`src/rtl/gearbox_pkg.sv`:
```
// Shared constants and parameter-legality helpers for the gearbox FIFO.
// Derived sizes are computed from the instance parameters via these functions.
package gearbox_pkg;

  localparam int DIN_W_DEF = 2;
  localparam int RATIO_DEF = 4;
  localparam int ABITS_DEF = 3;

  function automatic int gb_depth(input int abits);
    return 1 << abits;
  endfunction

  function automatic int gb_words(input int abits, input int ratio);
    return (1 << abits) / ratio;
  endfunction

  function automatic int gb_lvl_w(input int abits);
    return abits + 1;
  endfunction

  function automatic int gb_wa(input int abits, input int ratio);
    int w;
    w = gb_words(abits, ratio);
    return (w > 1) ? $clog2(w) : 1;
  endfunction

  function automatic bit gb_ratio_ok(input int ratio);
    return (ratio >= 2) && ((ratio & (ratio - 1)) == 0);
  endfunction

  function automatic bit gb_depth_ok(input int abits, input int ratio);
    return (ratio <= (1 << abits)) && (((1 << abits) % ratio) == 0);
  endfunction

endpackage

```
`src/rtl/gearbox_sym_ram.sv`:
```
// Symbol store: one symbol write port, one RATIO-symbol aligned word read port.
// A popped word is cleared so later flush padding reads back as zeros.
module gearbox_sym_ram
  import gearbox_pkg::*;
#(
  parameter int DIN_W = 2,
  parameter int RATIO = 4,
  parameter int ABITS = 3
) (
  input  logic                              clk,
  input  logic                              reset_n,
  input  logic                              we,
  input  logic [ABITS-1:0]                  waddr,
  input  logic [DIN_W-1:0]                  wdata,
  input  logic                              clr,
  input  logic [gb_wa(ABITS, RATIO)-1:0]    rword,
  output logic [RATIO*DIN_W-1:0]            rdata
);

  localparam int DEPTH = gb_depth(ABITS);
  localparam int RB    = $clog2(RATIO);

  logic [DIN_W-1:0] mem [DEPTH];

  // storage update: clear popped word, then accept the new symbol
  always_ff @(posedge clk or negedge reset_n) begin
    if (!reset_n) begin
      for (int i = 0; i < DEPTH; i++) mem[i] <= '0;
    end else begin
      if (clr) begin
        for (int i = 0; i < RATIO; i++)
          mem[(ABITS'(rword) << RB) | ABITS'(i)] <= '0;
      end
      if (we) mem[waddr] <= wdata;
    end
  end

  // aligned word read, first symbol in the low bits
  always_comb begin
    rdata = '0;
    for (int i = 0; i < RATIO; i++)
      rdata[i*DIN_W +: DIN_W] = mem[(ABITS'(rword) << RB) | ABITS'(i)];
  end

endmodule

```
`src/rtl/gearbox_fifo.sv`:
```
// Width-converting FIFO: DIN_W-bit symbols in, RATIO packed symbols out.
// Optional flush padding and last tags are built when GEARBOX_FLUSH_EN is defined.
module gearbox_fifo
  import gearbox_pkg::*;
#(
  parameter int DIN_W = 2,
  parameter int RATIO = 4,
  parameter int ABITS = 3
) (
  input  logic                   clk,
  input  logic                   reset_n,
  input  logic                   write,
  input  logic                   read,
  input  logic                   flush,
  input  logic [DIN_W-1:0]       din,
  output logic                   empty,
  output logic                   full,
  output logic                   rd_avail,
  output logic [ABITS:0]         level,
  output logic [RATIO*DIN_W-1:0] dout,
  output logic                   dout_valid,
  output logic                   dout_last
);

  localparam int DEPTH = gb_depth(ABITS);
  localparam int LVL_W = gb_lvl_w(ABITS);
  localparam int WA    = gb_wa(ABITS, RATIO);
  localparam int RB    = $clog2(RATIO);

  if (!gb_ratio_ok(RATIO)) begin : g_bad_ratio
    $error("gearbox_fifo: RATIO must be a power of two >= 2");
  end
  if (!gb_depth_ok(ABITS, RATIO)) begin : g_bad_depth
    $error("gearbox_fifo: 2**ABITS must be a multiple of RATIO");
  end

  logic [ABITS-1:0]       wp, rp, wp_aw, wp_nx;
  logic [LVL_W-1:0]       lvl_aw, lvl_nx, pad;
  logic                   wr_ok, rd_ok, do_pad, last_nx;
  logic [WA-1:0]          rd_w, wp_w;
  logic [RATIO*DIN_W-1:0] rdata;

  assign empty    = (level == '0);
  assign full     = (level == LVL_W'(DEPTH));
  assign rd_avail = (level >= LVL_W'(RATIO));
  assign rd_w     = WA'(rp >> RB);
  assign wp_w     = WA'(wp_aw >> RB);

  // accept decisions and next pointer/level, flush applied after the write
  always_comb begin
    wr_ok  = write && !full;
    rd_ok  = read && rd_avail;
    lvl_aw = level + LVL_W'(wr_ok);
    wp_aw  = wp + ABITS'(wr_ok);
    pad    = '0;
    do_pad = 1'b0;
`ifdef GEARBOX_FLUSH_EN
    if (flush && (lvl_aw[RB-1:0] != '0)) begin
      do_pad = 1'b1;
      pad    = LVL_W'(RATIO) - LVL_W'(lvl_aw[RB-1:0]);
    end
`endif
    lvl_nx = lvl_aw + pad - (rd_ok ? LVL_W'(RATIO) : '0);
    wp_nx  = wp_aw + pad[ABITS-1:0];
  end

  // pointer and level registers
  always_ff @(posedge clk or negedge reset_n) begin
    if (!reset_n) begin
      wp    <= '0;
      rp    <= '0;
      level <= '0;
    end else begin
      wp    <= wp_nx;
      level <= lvl_nx;
      if (rd_ok) rp <= rp + ABITS'(RATIO);
    end
  end

`ifdef GEARBOX_FLUSH_EN
  logic [gb_words(ABITS, RATIO)-1:0] tags;

  // per-word last tags: cleared on pop, set on the padded word
  always_ff @(posedge clk or negedge reset_n) begin
    if (!reset_n) begin
      tags <= '0;
    end else begin
      if (rd_ok)  tags[rd_w] <= 1'b0;
      if (do_pad) tags[wp_w] <= 1'b1;
    end
  end

  assign last_nx = tags[rd_w];
`else
  logic unused_flush;
  assign unused_flush = flush ^ do_pad ^ (|wp_w);
  assign last_nx      = 1'b0;
`endif

  gearbox_sym_ram #(
    .DIN_W (DIN_W),
    .RATIO (RATIO),
    .ABITS (ABITS)
  ) u_ram (
    .clk     (clk),
    .reset_n (reset_n),
    .we      (wr_ok),
    .waddr   (wp),
    .wdata   (din),
    .clr     (rd_ok),
    .rword   (rd_w),
    .rdata   (rdata)
  );

  // registered output word with one-cycle valid pulse
  always_ff @(posedge clk or negedge reset_n) begin
    if (!reset_n) begin
      dout       <= '0;
      dout_valid <= 1'b0;
      dout_last  <= 1'b0;
    end else begin
      dout_valid <= rd_ok;
      if (rd_ok) begin
        dout      <= rdata;
        dout_last <= last_nx;
      end
    end
  end

endmodule

```
`config.mk`:
```
export PLATFORM = ihp-sg13g2
export DESIGN_NAME = gearbox_fifo
export DESIGN_NICKNAME = d
export VERILOG_FILES = /design/src/rtl/gearbox_pkg.sv /design/src/rtl/gearbox_sym_ram.sv /design/src/rtl/gearbox_fifo.sv
export SDC_FILE = /design/constraint.sdc
export NUM_CORES = 1
export LEC_CHECK = 0
export BUFFER_PORTS_ARGS = -buffer_cell sg13g2_buf_2
export CORE_UTILIZATION = 55
export DETAILED_ROUTE_END_ITERATION = 16
export GPL_ROUTABILITY_DRIVEN = 0
export HOLD_SLACK_MARGIN = 0.03
export PLACE_DENSITY = 0.79
export SLEW_MARGIN = 25
export SYNTH_ARGS = -nofsm -noshare
export SYNTH_HDL_FRONTEND = slang
export SYNTH_SLANG_ARGS = --single-unit
export TNS_END_PERCENT = 5
```
`constraint.sdc`:
```
create_clock -name clk -period 2.6 [get_ports clk]
set_clock_uncertainty 0.2 [all_clocks]
set_input_delay 0.52 -clock clk [delete_from_list [all_inputs] [get_ports clk]]
set_output_delay 0.52 -clock clk [all_outputs]
set_load 0.05 [all_outputs]
```
==> results of run 1 <==
## synth_stat cells
library cell	number
nor2b_1	12
xnor2_1	3
nand2b_1	4
nand2_1	11
inv_2	1
or4_1	1
or2_1	1
o21ai_1	12
or3_1	1
buf_8	1
nor2_1	2
buf_4	1
tielo	1
nand4_1	1
a21oi_1	11
xor2_1	2
nor2_2	1
buf_2	2
nor3_2	1
and2_1	18
inv_1	4
nor3_1	1
dfrbpq_1	33
nor4_2	5
mux2_1	16
buf_1	1
## through the flow
stage | utilization, % | total power [W] | cells | worst slack (ps)
final | 66.2 | 0.00189 | 188 | 963
after global routing | 66.2 | 0.00199 | 188 | 878
after CTS | 66.2 | 0.00191 | 188 | 946
after detailed placement | 62.8 | 0.00165 | 172 | 1020
after global placement | 62.8 | 0.00162 | 172 | 1040
after floorplan | - | 0.00150 | 147 | 741
## per-layer routing
layer	GRT usage [%]	up-vias	routed length, µm
Metal3	7.95	8	1830
Metal1	-	601	-
Metal4	0	0	49
Metal2	15.2	474	2390
Metal5	0	-	0
## cells by family after synthesis
kind of cell | after synthesis | share of synthesized area [%]
AOI/OAI and AO/OA | 23 | 7.24
xor gates and xnor gates | 5 | 2.52
buffers and inverters | 10 | 3.21
DFF | 33 | 56.1
muxes | 16 | 10.1
other | 1 | 0.252
and+or+nand+nor | 59 | 20.6
## layout make-up
type	count	area, µm²	area share (%)
tie	1	7.26	0.224
inverter	5	29.0	0.895
timing repair buffer	30	256	7.89
multi-input combinational	103	1170	36.0
clock buffer	9	131	4.03
clock inverter	7	38.1	1.17
sequential	33	1620	49.8
## state kept, by name, indices dropped and copies added (netlist names)
signal	flops
dout	8
dout_valid	1
level	4
rp	1
u_ram.mem	16
wp	3
## how the worst max path moves through the flow
stage	start	end	slack (ps)	cells after the start
6_report	level[3]	full	960	3
5_1_grt	level[3]	full	880	3
4_1_cts	level[3]	full	950	3
3_5_place_dp	read	dout[5]	1020	6
3_3_place_gp	read	dout[4]	1040	6
2_1_floorplan	level[3]	empty	740	2
## tightest hold or removal path, cell delays in order, from the launching register on
cell and delay (ps):
dfrbpq_1 180, nand2_1 40, o21ai_1 40
## power groups by stage
stage | combinational, W | sequential (W) | clock, W
6_report | 0.000566 | 0.00107 | 0.000256
5_1_grt | 0.000614 | 0.00109 | 0.000285
3_3_place_gp | 0.000551 | 0.00107 | 0
3_5_place_dp | 0.000570 | 0.00108 | 0
4_1_cts | 0.000572 | 0.00107 | 0.000263
2_1_floorplan | 0.000334 | 0.00117 | 0
==> metrics, run 1 <==
total of fill cells in the finished design 231; endpoint of the worst hold path dout[1]; total vias in the final route 1,083; sw power 0.000536 W; vias in the first global route 1,145; static leakage 123 nW; FF-to-FF End u_ram.mem[3]; Worst EP required 1880 ps; startpoint of the worst hold path dout[1]; number of hold-repair buffers added at the cts stage 0; CP Capture Type output port; largest incremental delay on the critical path 250 ps; DRC Markers 0; DRT antenna net count 0; Avg Cell Area, Syn 19.6 µm²; clock buffers created by TritonCTS 9; R2R Setup Slk 1200 ps; post-DR vias/cell 5.76; clock latency reported for the late side of the worst-skew pair 220 ps; number of tap cells inserted 0; crit path DAT 920 ps; Max transition margin 87.6%; count of endpoints failing setup in the final report 0; Worst R2R Start level[3]; violation count after the first detailed-route iteration 53; initial antenna violation count 0; number of nets in the layout 190; portion of total power attributed to the clock network 13.5%; Peak Freq 611 MHz; Cell variety after synth 26; count of boundary I/O pins 24; flops & latches, synth 33; maximum number of pins on one net before global-route repair 9; transition at the pin with the smallest max-transition slack 312 ps; Horiz. Die Dim 107 µm; clock root buffer master buf_4; Worst path slowest cell dfrbpq_1; max-fanout violation count 0; Initial Utilization 58.9%; global-route wire length before repair 6720 µm; post-CTS setup buffer count 0; sequential share of power 56.6%; type of the worst min-delay path register to register; commonest cells after routing, fill and taps aside dfrbpq_1 (33), buf_2 (21), and2_1 (18); Post-CTS Resized 0; Critical Setup Path Class register to output port; sum of overflow across all layers after global routing 0; kind of cell adding the most delay to the critical path simple AND/OR/NAND/NOR gates; number of sinks handled by clock tree synthesis 33; synthesized instance count 147; fraction of layout cells with a size suffix above 1 20.2%; cell area after synthesis 0.00288 mm²; combinational cell fraction of total power 29.9%; R2R cell count 5; clock tree from TritonCTS built; total buffers and inverters traversed by the critical path 1; number of buffers inserted by port buffering 21; final critical-path share of the clock period 63.0%; min Tclk post-route 1640 ps; final WL 4270 µm; total core area 0.00490 mm²; critical-path maximum fanout 8; ranking of synthesized cells by area dfrbpq_1 (56%), mux2_1 (10%), and2_1 (5.7%); maximum buffer depth of the clock tree 2; minimum hold slack 84.4 ps; area fraction of the dominant cell type after synthesis 56.1%; largest area contributor in the synthesized netlist dfrbpq_1; floorplan die area 0.0115 mm²; Hold Violations, Final 0; net count after synthesis 154; worst supply voltage drop on vdd 4.70 mV; depth of the worst hold-timing path 2; critical-path cell list nor2b_1 -> and2_1 -> buf_2; detailed-routing iteration count for the pre-antenna-repair pass 4; Int Pwr 0.00136 W; total number of H-tree levels 3; number of synthesis warnings 1; fin area 0.00324 mm²; share of synthesized area occupied by flip-flops and latches 56.1%; power per unit of standard cell area 584 mW/mm²; Slew Viols, Final 0; final-layout setup total negative slack 0 ps; Diodes inserted 0; status completed; GRT Total Usage 5.57%; Setup crit start kind register; Clock Pin Slew Worst Setup and Hold Paths 40 ps; Chip Height 107 µm; switching share of power 28.3%; area overhead of the layout relative to synthesis 12.5%; leading cell type in the layout, fill and taps excluded dfrbpq_1; total number of placement rows 18; detailed placement HPWL 3330 µm; routed wire length per instance 22.7 µm; unrepaired setup endpoints after global routing no; max capacitance violation total 0; cell area after placement 0.00308 mm²
Note: power is estimated with default switching activity, not from simulation.
==> run 2: changes to the inputs <==
clock period = 1.6 ns   (was 2.6 ns; I/O delays follow)
==> run 2 against run 1 <==
Net effect: final area up 0.89%; sequential share of layout area down 0.44 points; critical path depth unchanged; utilization up 0.59 points; critical path type unchanged; sequential power up 64%; clock power up 62%; cell count up 1.6%; total power up 62%; global-route usage down 0.15 points; largest power group unchanged.
==> metrics, run 2 (synthesis results as in run 1) <==
final core area utilization 66.8%; max capacitance violation total 0; max-fanout violation count 0; Worst path slowest cell dfrbpq_1; Metal2 wire length 2340 µm; power per unit of standard cell area 940 mW/mm²; Post-CTS Resized 0; sum of overflow across all layers after global routing 0; number of tap cells inserted 0; Worst EP required 1080 ps; detailed placement HPWL 3210 µm; top routing layer in use Metal4; violation count after the first detailed-route iteration 86; maximum number of pins on one net before global-route repair 9; length of routed Metal4 wiring 84 µm; Peak Freq 697 MHz; total number of H-tree levels 3; Worst Slack Setup Final 165 ps; clock root buffer master buf_4; clock latency reported for the late side of the worst-skew pair 210 ps; total buffers and inverters traversed by the critical path 1; largest incremental delay on the critical path 250 ps; final-layout setup total negative slack 0 ps; maximum buffer depth of the clock tree 2; total power after layout 0.00308 W; count of endpoints failing setup in the final report 0; flip-flop count of the largest register, all copies and words added 16; CP Capture Type output port; total number of placement rows 18; status completed; total vias in the final route 1,083; worst supply voltage drop on vdd 6.56 mV; Setup crit start kind register; Max transition margin 87.9%; Horiz. Die Dim 107 µm; critical-path maximum fanout 8; clock tree from TritonCTS built; static leakage 119 nW; Chip Height 107 µm; GRT Total Usage 5.43%; critical-path cell list nor2b_1 -> and2_1 -> buf_2; global-route wire length before repair 6700 µm; area overhead of the layout relative to synthesis 13.5%; final WL 4200 µm; commonest cells after routing, fill and taps aside dfrbpq_1 (33), buf_2 (21), and2_1 (18); type of the worst min-delay path register to register; unrepaired setup endpoints after global routing no; Diodes inserted 0; WL Metal3 1770 µm; final critical-path share of the clock period 89.7%; post-DR vias/cell 5.67; initial antenna violation count 0; number of sinks handled by clock tree synthesis 33; Initial Utilization 58.9%; crit path DAT 910 ps; detailed-routing iteration count for the pre-antenna-repair pass 5; fraction of layout cells with a size suffix above 1 20.4%; vias in the first global route 1,135; count of boundary I/O pins 24; most flop-heavy register u_ram.mem; post-CTS setup buffer count 0; transition at the pin with the smallest max-transition slack 304 ps; largest registers u_ram.mem (16), dout (8), level (4); DRC Markers 0; kind of cell adding the most delay to the critical path simple AND/OR/NAND/NOR gates; Hold Violations, Final 0; number of buffers inserted by port buffering 21; R2R Setup Slk 190 ps; Placement Setup Slack 207 ps; clock buffers created by TritonCTS 9; total core area 0.00490 mm²; floorplan die area 0.0115 mm²; Clock Pin Slew Worst Setup and Hold Paths 40 ps; min Tclk post-route 1430 ps; routed wire length per instance 22.0 µm; leading cell type in the layout, fill and taps excluded dfrbpq_1; number of nets in the layout 193; Critical Setup Path Class register to output port; DRT antenna net count 0; number of hold-repair buffers added at the cts stage 0; Slew Viols, Final 0
run 2: changes by cell type in the layout (fill, tap and decap cells not counted), sizes merged:
| cell | change |
|---|---|
| buf | +3 |
run 2: cell type report:
type	count	area, µm²
multi-input cells	103	1170
fillers	242	1630
clock inverters	7	38.1
repair buffers	33	278
flip-flops and latches	33	1620
tie cells	1	7.26
clock buffers	9	131
inverters	5	29.0
run 2: tightest hold or removal path: cells and delay by family, from the launching register on:
| family | cells | cell delay, ps |
|---|---|---|
| AOI/OAI and AO/OA | 1 | 40 |
| DFF | 1 | 180 |
| and+or+nand+nor | 1 | 30 |
run 2: path summary, 6_finish.rpt:
| kind | end | cells after the start | from |
|---|---|---|---|
| min | dout[2] | 2 | dout[2] |
| max in group asynchronous | dout[0] | 2 | reset_n |
| max reg2reg | u_ram.mem[7] | 5 | level[3] |
| min in group asynchronous | u_ram.mem[0] | 2 | reset_n |
| min reg2reg | dout[2] | 2 | dout[2] |
| max | full | 3 | level[3] |
run 2: stage by stage:
stage	std cells	hold slack (ps)	instance area, µm²
floorplan	147	68.3	2890
global placement	175	70.9	3100
detailed placement	175	75.7	3100
CTS	191	85.6	3270
global route	191	105	3270
finish	191	80.4	3270
run 2: routing by layer:
metal	up-vias	track usage [%]
Metal4	0	0
Metal2	459	14.0
Metal3	13	8.37
Metal1	611	-
Metal5	-	0
run 2: power by group:
part,switching (W),internal (W)
combinational,0.000520,0.000395
clock,0.000196,0.000219
sequential,0.000152,0.00159
total,0.000868,0.00221
